**config.mk**
```make
export PLATFORM = ihp-sg13g2
export DESIGN_NAME = pll_lock_monitor
export DESIGN_NICKNAME = d
export VERILOG_FILES = /design/src/rtl/pll_pkg.sv /design/src/rtl/sync_edge_det.sv /design/src/rtl/pll_lock_monitor.sv
export SDC_FILE = /design/constraint.sdc
export NUM_CORES = 1
export LEC_CHECK = 0
export BUFFER_PORTS_ARGS = -buffer_cell sg13g2_buf_4
export CAP_MARGIN = 20
export CORE_AREA = 20 20 109 121
export DETAILED_ROUTE_END_ITERATION = 8
export DIE_AREA = 0 0 129 141
export GPL_ROUTABILITY_DRIVEN = 0
export PLACE_DENSITY = 0.54
export SLEW_MARGIN = 20
export SYNTH_ARGS = -nofsm -noshare
export SYNTH_HDL_FRONTEND = slang
export SYNTH_SLANG_ARGS = --single-unit
```
**constraint.sdc**
```tcl
create_clock -name clk_in -period 2.25 [get_ports clk_in]
set_clock_uncertainty 0.2 [all_clocks]
set_input_delay 0.45 -clock clk_in [delete_from_list [all_inputs] [get_ports clk_in]]
set_output_delay 0.45 -clock clk_in [all_outputs]
set_load 0.01 [all_outputs]
```
**src/rtl/pll_pkg.sv**
```systemverilog
// Definitions shared between pll_core and its receive-side lock monitor.
package pll_pkg;

  localparam int unsigned DIV_W = 3;

  typedef enum logic [1:0] {
    IDLE,
    ACQUIRE,
    MEASURE,
    LOCKED
  } mon_state_t;

endpackage

```
**src/rtl/sync_edge_det.sv**
```systemverilog
// Two-flop synchronizer for a clock-as-data input, followed by a registered
// single-cycle rising-edge pulse.
module sync_edge_det (
  input  logic i_clk,
  input  logic i_rst_n,
  input  logic i_d,
  output logic o_rise
);

  logic r_s1;
  logic r_s2;
  logic r_s3;
  logic r_rise;

  always_ff @(posedge i_clk or negedge i_rst_n) begin
    if (!i_rst_n) begin
      r_s1   <= 1'b0;
      r_s2   <= 1'b0;
      r_s3   <= 1'b0;
      r_rise <= 1'b0;
    end else begin
      r_s1   <= i_d;
      r_s2   <= r_s1;
      r_s3   <= r_s2;
      r_rise <= r_s2 & ~r_s3;
    end
  end

  assign o_rise = r_rise;

endmodule

```
**src/rtl/pll_lock_monitor.sv**
```systemverilog
// Receive-side lock monitor for pll_core: measures the divided clock period in
// clk_in cycles and declares lock after a run of in-tolerance periods.
module pll_lock_monitor
  import pll_pkg::*;
#(
  parameter int unsigned LOCK_COUNT = 4,
  parameter int unsigned TOL        = 1,
  parameter int unsigned TIMEOUT    = 64,
  parameter int unsigned CNT_W      = 8
) (
  input  logic             clk_in,
  input  logic             rst_n,
  input  logic             enable,
  input  logic [DIV_W-1:0] div_num,
  input  logic             clk_mon,
  output logic             locked,
  output logic [CNT_W-1:0] period,
  output logic             period_valid,
  output logic             lock_lost,
  output logic             freq_err
);

  localparam int unsigned           MC_W      = $clog2(LOCK_COUNT + 1);
  localparam logic [MC_W-1:0]       MC_LOCK   = MC_W'(LOCK_COUNT);
  localparam logic [CNT_W-1:0]      TIMEOUT_C = CNT_W'(TIMEOUT);
  localparam logic signed [CNT_W:0] TOL_S     = (CNT_W+1)'(TOL);

  mon_state_t r_state;
  mon_state_t w_next;

  logic [CNT_W-1:0] r_cnt;
  logic [CNT_W-1:0] w_cnt_nxt;
  logic [CNT_W-1:0] w_cnt_inc;
  logic [MC_W-1:0]  r_mc;
  logic [MC_W-1:0]  w_mc_nxt;
  logic [MC_W-1:0]  w_mc_inc;
  logic [DIV_W-1:0] r_div_q;
  logic [CNT_W-1:0] r_period;
  logic             r_period_valid;
  logic             r_lock_lost;
  logic             r_freq_err;

  logic             w_rise;
  logic             w_idle_req;
  logic             w_cfg_chg;
  logic             w_timeout;
  logic             w_in_tol;
  logic             w_cap;
  logic             w_ferr_set;
  logic [CNT_W-1:0] w_exp;
  logic signed [CNT_W:0] w_diff;

  sync_edge_det u_sync (
    .i_clk   (clk_in),
    .i_rst_n (rst_n),
    .i_d     (clk_mon),
    .o_rise  (w_rise)
  );

  assign w_exp      = CNT_W'({div_num, 1'b0});
  assign w_diff     = $signed({1'b0, r_cnt}) - $signed({1'b0, w_exp});
  assign w_in_tol   = (w_diff <= TOL_S) && (w_diff >= -TOL_S);
  assign w_idle_req = !enable || (div_num == '0);
  assign w_cfg_chg  = (div_num != r_div_q) && (r_state != IDLE);
  assign w_timeout  = (r_cnt >= TIMEOUT_C);
  assign w_cnt_inc  = (r_cnt == '1) ? r_cnt : r_cnt + 1'b1;
  assign w_mc_inc   = r_mc + 1'b1;

  // Priority: idle request, then config change, then edge, then timeout.
  always_comb begin
    w_next     = r_state;
    w_cnt_nxt  = r_cnt;
    w_mc_nxt   = r_mc;
    w_cap      = 1'b0;
    w_ferr_set = 1'b0;
    if (w_idle_req) begin
      w_next    = IDLE;
      w_cnt_nxt = '0;
      w_mc_nxt  = '0;
    end else if (w_cfg_chg) begin
      w_next    = ACQUIRE;
      w_cnt_nxt = '0;
      w_mc_nxt  = '0;
    end else begin
      case (r_state)
        IDLE: w_next = ACQUIRE;
        ACQUIRE: begin
          if (w_rise) begin
            w_next    = MEASURE;
            w_cnt_nxt = CNT_W'(1);
            w_mc_nxt  = '0;
          end
        end
        MEASURE, LOCKED: begin
          if (w_rise) begin
            w_cap     = 1'b1;
            w_cnt_nxt = CNT_W'(1);
            if (w_in_tol) begin
              if (r_state == MEASURE) begin
                w_mc_nxt = w_mc_inc;
                if (w_mc_inc == MC_LOCK) w_next = LOCKED;
              end
            end else begin
              w_next     = MEASURE;
              w_mc_nxt   = '0;
              w_ferr_set = 1'b1;
            end
          end else if (w_timeout) begin
            w_next     = ACQUIRE;
            w_cnt_nxt  = '0;
            w_mc_nxt   = '0;
            w_ferr_set = 1'b1;
          end else begin
            w_cnt_nxt = w_cnt_inc;
          end
        end
        default: w_next = IDLE;
      endcase
    end
  end

  always_ff @(posedge clk_in or negedge rst_n) begin
    if (!rst_n) r_state <= IDLE;
    else        r_state <= w_next;
  end

  always_ff @(posedge clk_in or negedge rst_n) begin
    if (!rst_n) begin
      r_cnt          <= '0;
      r_mc           <= '0;
      r_div_q        <= '0;
      r_period       <= '0;
      r_period_valid <= 1'b0;
      r_lock_lost    <= 1'b0;
      r_freq_err     <= 1'b0;
    end else begin
      r_cnt          <= w_cnt_nxt;
      r_mc           <= w_mc_nxt;
      r_div_q        <= div_num;
      r_period_valid <= w_cap;
      r_lock_lost    <= (r_state == LOCKED) && (w_next != LOCKED);
      if (w_cap) r_period <= r_cnt;
      if (w_next == IDLE)  r_freq_err <= 1'b0;
      else if (w_ferr_set) r_freq_err <= 1'b1;
    end
  end

  assign locked       = (r_state == LOCKED);
  assign period       = r_period;
  assign period_valid = r_period_valid;
  assign lock_lost    = r_lock_lost;
  assign freq_err     = r_freq_err;

endmodule

```
==> impl_metrics.ini, run 1 <==
[die]
ios = 19
start_util_pct = 29.0
dieWidth_um = 129
row_count = 26
dieHeight_um = 141
tapcell.inserted = 0
core_area_um2 = 8730
die_area_um2 = 18200

[final_layout]
finalInstanceArea_um2 = 2960
fin_util_pct = 33.9
drive_gt1_share_pct = 16.8
diodes = 0
fin_nets = 185
syn_to_final_growth_pct = 16.7
layoutNonFillerInstCount = 179

[critical_path]
crit_type = input pin to flop
worst_setup_path_start_kind = input pin
slowest_delay_ps = 280
cp_cell_sequence = buf_4 > xor2_1 > nor3_2 > nand4_1 > buf_4 > nor3_1 > o21ai_1 > o21ai_1
worst-path-stages = 8
endpoint = r_mc[1]$_DFFE_PN0P_
reg2reg_depth = 7
path_max_fanout = 8
r2r-start = r_div_q[1]$_DFF_PN0_
required_ps = 2120
worst-path-buf-inv = 2
worstSetupStartpoint = div_num[1]
cp.arrival_ps = 1560
rr_endpoint = r_mc[1]$_DFFE_PN0P_
crit_family = simple AND/OR/NAND/NOR gates
end_kind = flop
crit_slowest_cell = nand4_1
rrSetupSlack_ps = 700

[sta]
drv_fanout = 0
timing.setup.tns_ps = 0
final_hold_viol_count = 1
rsz0062_at_grt = false
setup_violations = 0
finalCritPeriodShare_pct = 74.8
maxSlewViolCount = 0
relSlewSlack_pct = 87.0
holdWs_ps = -2.69
max_freq_ghz = 0.594
period_needed_ps = 1680
tightest_slew_ps = 327

[power_and_ir_drop]
cellLeakagePower_nw = 371
p_per_area_nw_per_um2 = 347
vdd_ir_drop_max_mv = 2.98

[global_routing]
globalRouteOverflowTotal = 0
grt_pass1_vias = 1197
grt_pass1_wl_um = 7420
antenna_found_initial = 0
grt_max_degree = 9
grt_util_all_layers_pct = 3.88

[logic_synthesis]
yosysWarnings = 1
netlist_top_cells_count = dfrbpq_1, o21ai_1, nand2_1
synthCells = 147
synth.top_cell.area_share_pct = 56.1
synth.most_common_cell = dfrbpq_1
syn-cell-area_um2 = 2530
ys_ff_latch = 29
ys_top_cells_by_area = dfrbpq_1, o21ai_1, nand2_1
syn_avg_cell_area_um2 = 17.2
syn_nets = 154
synth_seq_area_share_pct = 56.1
synth_flop_cell = dfrbpq_1
synth_cell_type_count = 26
synth_top_cell_by_area = dfrbpq_1

[drt]
drt_pass1_iterations = 4
drc_errors = 0
vias_per_cell = 6.32
vias = 1131
drtIter0Drc = 35
antenna_left = 0
drt-total-wl_um = 4420
wl_per_cell_um = 24.7

[clock_network]
cts.path.max_buffers = 2
ctsHoldBuffers = 0
clockRootBuffer = buf_4
cts_resized = 0
postCtsSetupBuffers = 0
cts.htree.levels = 3
cts_made_buffers = 9
clk_pin_slew_ps = 40
clock_latency_ps = 220
clock-sinks = 29
cts_tree = built

[placed_design]
placed_area_um2 = 2810
portBuffers = 17
placed_cells = 167
hpwlAfterDp_um = 3340

[run]
drv_cap = 0

[min_path]
hold_class = flop to flop

[status]
violations = hold timing
status = finished with violations
flip-flops by register name, summed over array words and instances, names as in the netlist:
register       count
r_mc               3
u_sync.o_rise      1
r_div_q            3
r_state            2
lock_lost          1
freq_err           1
u_sync.r_s2        1
u_sync.r_s1        1
period             7
r_cnt              7
period_valid       1
u_sync.r_s3        1
layer usage:
| metal | wire length, um | track usage (%) |
|---|---|---|
| Metal5 | 0 | 0 |
| Metal3 | 1980 | 5.95 |
| Metal2 | 2380 | 9.99 |
| Metal4 | 62 | 0 |
logic make-up (layout without fill, tap and decap cells):
group | count (synthesis) | count (layout) | synth area share [%]
AO/OA/AOI/OAI | 24 | 24 | 9.10
XOR/XNOR | 8 | 8 | 4.58
buffers and inverters | 17 | 49 | 3.94
flip-flops | 29 | 29 | 56.1
multiplexers | 4 | 4 | 2.87
other | 1 | 1 | 0.287
AND/OR/NAND/NOR | 64 | 64 | 23.1
power breakdown:
group / internal [mW] / switching (mW) / total (mW)
logic: 0.0179 / 0.0293 / 0.0472
registers: 0.701 / 0.00477 / 0.706
clock network: 0.150 / 0.123 / 0.273
total: 0.869 / 0.157 / 1.03
worst min path at each step:
| stage | start | to | slack, ps | depth (start not counted) |
|---|---|---|---|---|
| 4_1_cts | u_sync.r_s1$_DFF_PN0_ | u_sync.r_s2$_DFF_PN0_ | 0.1 | 0 |
| 3_5_place_dp | u_sync.r_s1$_DFF_PN0_ | u_sync.r_s2$_DFF_PN0_ | -10 | 0 |
| 3_3_place_gp | u_sync.r_s1$_DFF_PN0_ | u_sync.r_s2$_DFF_PN0_ | -10 | 0 |
| 5_1_grt | u_sync.r_s1$_DFF_PN0_ | u_sync.r_s2$_DFF_PN0_ | 2 | 0 |
| 2_1_floorplan | u_sync.r_s1$_DFF_PN0_ | u_sync.r_s2$_DFF_PN0_ | -20 | 0 |
| 6_report | u_sync.r_s1$_DFF_PN0_ | u_sync.r_s2$_DFF_PN0_ | -3 | 0 |
metrics by stage:
step / hold WS (ps) / setup slack [ps] / power (mW)
final: -2.69 / 566 / 1.03
after global routing: 2.38 / 450 / 1.06
after CTS: 0.141 / 572 / 1.04
after detailed placement: -9.85 / 335 / 0.760
after global placement: -11.0 / 386 / 0.759
after floorplan: -16.4 / 617 / 0.738
worst register-to-register path, stage delays in order (launching register included):
cell,delay [ps]
dfrbpq_1,180
xor2_1,120
nor3_2,160
nand4_1,280
buf_4,180
nor3_1,140
o21ai_1,100
o21ai_1,50
placed cells by master (no fill, tap or decap), types with 3 or more instances in the layout:
| cell type | instances |
|---|---|
| o21ai_1 | 16 |
| inv_1 | 16 |
| nand2_1 | 14 |
| nor2_1 | 11 |
| nor3_1 | 7 |
| nand2b_1 | 4 |
| dfrbpq_1 | 29 |
| buf_1 | 6 |
| a21oi_1 | 5 |
| nor2b_1 | 4 |
| mux2_1 | 4 |
| xor2_1 | 6 |
| nand3_1 | 3 |
| nand4_1 | 9 |
| buf_4 | 27 |
cell type report:
cell class,count,area [um2]
fill,580,5770
sequential,29,1420
multi-input combinational,100,1010
timing repair buffer,24,305
clock buffer,9,131
inverter,13,70.8
clock inverter,3,16.3
tie,1,7.26
(Power assumes the default switching activity.)
==> inputs of run 2 (changes only) <==
--- a/config.mk
+++ b/config.mk
@@ -5,11 +5,12 @@
 export SDC_FILE = /design/constraint.sdc
 export NUM_CORES = 1
 export LEC_CHECK = 0
+export ABC_AREA = 1
 export BUFFER_PORTS_ARGS = -buffer_cell sg13g2_buf_4
 export CAP_MARGIN = 20
-export CORE_AREA = 20 20 109 121
+export CORE_AREA = 20 20 108 120
 export DETAILED_ROUTE_END_ITERATION = 8
-export DIE_AREA = 0 0 129 141
+export DIE_AREA = 0 0 128 140
 export GPL_ROUTABILITY_DRIVEN = 0
 export PLACE_DENSITY = 0.54
 export SLEW_MARGIN = 20
==> constraint.sdc (replaced) <==
create_clock -name clk_in -period 1.6 [get_ports clk_in]
set_clock_uncertainty 0.2 [all_clocks]
set_input_delay 0.32 -clock clk_in [delete_from_list [all_inputs] [get_ports clk_in]]
set_output_delay 0.32 -clock clk_in [all_outputs]
set_load 0.01 [all_outputs]
==> impl_metrics.ini, run 2 <==
[status]
status = completed

[placed_design]
hpwlAfterDp_um = 3240
portBuffers = 17
placed_area_um2 = 2830

[power_and_ir_drop]
vdd_ir_drop_max_mv = 2.46
fin_total_pwr_mw = 1.46
p_switching_mw = 0.224
p_per_area_nw_per_um2 = 486
cellLeakagePower_nw = 339
pwr-share-clk_pct = 25.9
internal_power_mw = 1.24
seqPwrFrac_pct = 68.5
p_comb_share_pct = 5.6
netSwitchingFraction_pct = 15.3

[clock_network]
cts_made_buffers = 9
clock-sinks = 29
clock_latency_ps = 220
clk_pin_slew_ps = 40
cts.path.max_buffers = 2
cts.htree.levels = 3
postCtsSetupBuffers = 0
cts_tree = built
clockRootBuffer = buf_4

[global_routing]
grt_pass1_vias = 1139
grt_pass1_wl_um = 6960
grt_util_all_layers_pct = 3.70
globalRouteOverflowTotal = 0
antenna_found_initial = 0
grt_max_degree = 9

[drt]
vias = 1074
drt-total-wl_um = 4170
drtIter0Drc = 50
vias_per_cell = 5.40
antenna_left = 0
drt_pass1_iterations = 4
drc_errors = 0
wl_per_cell_um = 21.0

[sta]
relSlewSlack_pct = 90.3
max_freq_ghz = 0.716
drv_fanout = 0
rsz0062_at_grt = false
finalCritPeriodShare_pct = 87.3
maxSlewViolCount = 0
tightest_slew_ps = 243
period_needed_ps = 1400
setup_violations = 0
final_hold_viol_count = 0

[critical_path]
cp.arrival_ps = 1300
required_ps = 1500
reg2reg_depth = 10
worst_setup_path_start_kind = flop
crit_type = flop to flop
end_kind = flop
path_max_fanout = 5

[run]
drv_cap = 0

[die]
ios = 19
start_util_pct = 29.7
tapcell.inserted = 0
die_area_um2 = 17900
dieWidth_um = 128
row_count = 25
core_area_um2 = 8300
dieHeight_um = 140

[logic_synthesis]
ys_top_cells_by_area = dfrbpq_1, nand2_1, o21ai_1
synth_cell_type_count = 20
synth.top_cell.area_share_pct = 57.6
synthCells = 153
syn-cell-area_um2 = 2470
yosysWarnings = 1
synth_seq_area_share_pct = 57.6
synth.most_common_cell = nand2_1
syn_avg_cell_area_um2 = 16.1
ys_ff_latch = 29
synth_top_cell_by_area = dfrbpq_1
netlist_top_cells_count = nand2_1, dfrbpq_1, inv_1
synth_flop_cell = dfrbpq_1
syn_nets = 160

[final_layout]
seq_area_um2 = 1420
multi_input_area_um2 = 918
layout_common_cells = nand2_1, dfrbpq_1, buf_4
syn_to_final_growth_pct = 22.1
fill_cells = 565
diodes = 0
final_common_cell = nand2_1
drive_gt1_share_pct = 18.1
finalInstanceArea_um2 = 3010
fin_nets = 205

[min_path]
hold_class = flop to flop
hold_depth = 0
==> run 2: cell type report <==
cell class                      count  share of cell area [%]
Clock buffer                        9                    4.34
Tie cell                            1                   0.241
Clock inverter                      3                   0.542
Inverter                           19                    3.44
Timing Repair Buffer               36                    13.7
Sequential cell                    29                    47.2
Multi-Input combinational cell    102                    30.5
==> run 2: kinds of logic (layout without fill, tap and decap cells) <==
| logic type | count (synthesis) | in the layout | synth area share (%) |
|---|---|---|---|
| buf+inv | 21 | 67 | 4.86 |
| flops | 29 | 29 | 57.6 |
| xor+xnor | 8 | 8 | 4.71 |
| other cells | 1 | 1 | 0.294 |
| compound gates | 19 | 19 | 7.21 |
| simple gates | 75 | 75 | 25.3 |
==> run 2: worst paths after layout <==
| kind | start | to | slack, ps |
|---|---|---|---|
| setup / recovery | r_cnt[2]$_DFFE_PN0P_ | r_mc[2]$_DFFE_PN0P_ | 200 |
| hold / removal | u_sync.r_s2$_DFF_PN0_ | u_sync.r_s3$_DFF_PN0_ | 5 |
| setup reg to reg | r_cnt[2]$_DFFE_PN0P_ | r_mc[2]$_DFFE_PN0P_ | 200 |
| hold reg to reg | u_sync.r_s2$_DFF_PN0_ | u_sync.r_s3$_DFF_PN0_ | 5 |
| max in group asynchronous | rst_n | period[4]$_DFFE_PN0P_ | 820 |
| min in group asynchronous | rst_n | period[6]$_DFFE_PN0P_ | 110 |
==> run 2: power groups by stage <==
stage | logic (mW) | clock network, mW | registers [mW]
after floorplan | 0.0388 | 0 | 1.01
after global placement | 0.0798 | 0 | 1.01
after detailed placement | 0.0794 | 0 | 1.01
after CTS | 0.0830 | 0.395 | 1.00
after global routing | 0.0937 | 0.424 | 1.00
final | 0.0816 | 0.380 | 1.00
==> run 2: timing repair <==
item,4_1_cts,5_1_grt
hold buffers,2,0
gates resized for setup,0,0
endpoints found under the hold margin,2,0
==> run 2: metrics by stage <==
step	std cells	setup TNS [ps]	util [%]	hold slack, ps	setup slack [ps]
finish	199	0	36.3	5.19	204
global route	199	0	36.3	11.3	28.4
CTS	199	0	36.3	7.73	219
detailed placement	185	-1.66	34.1	-11.7	-1.66
global placement	185	0	34.1	-13.9	12.8
floorplan	153	0	-	-16.4	201
==> run 2: per-layer routing <==
layer / wire length (um) / share of wire, % / vias up / track usage (%)
Metal1: - / - / 602 / -
Metal2: 2250 / 54 / 458 / 9.16
Metal3: 1870 / 45 / 14 / 5.99
Metal4: 49 / 1.2 / 0 / 0
Metal5: 0 / 0 / - / 0
==> run 2: worst max-delay path, cell delays in order (launching register included) <==
cell      delay [ps]
dfrbpq_1         200
inv_1            110
nor2_1           120
nand4_1          130
nand2_1           80
nand2_1           90
nor2_2           120
nand2_1           80
nand2_2           50
nand2_1           50
nand2_1           40
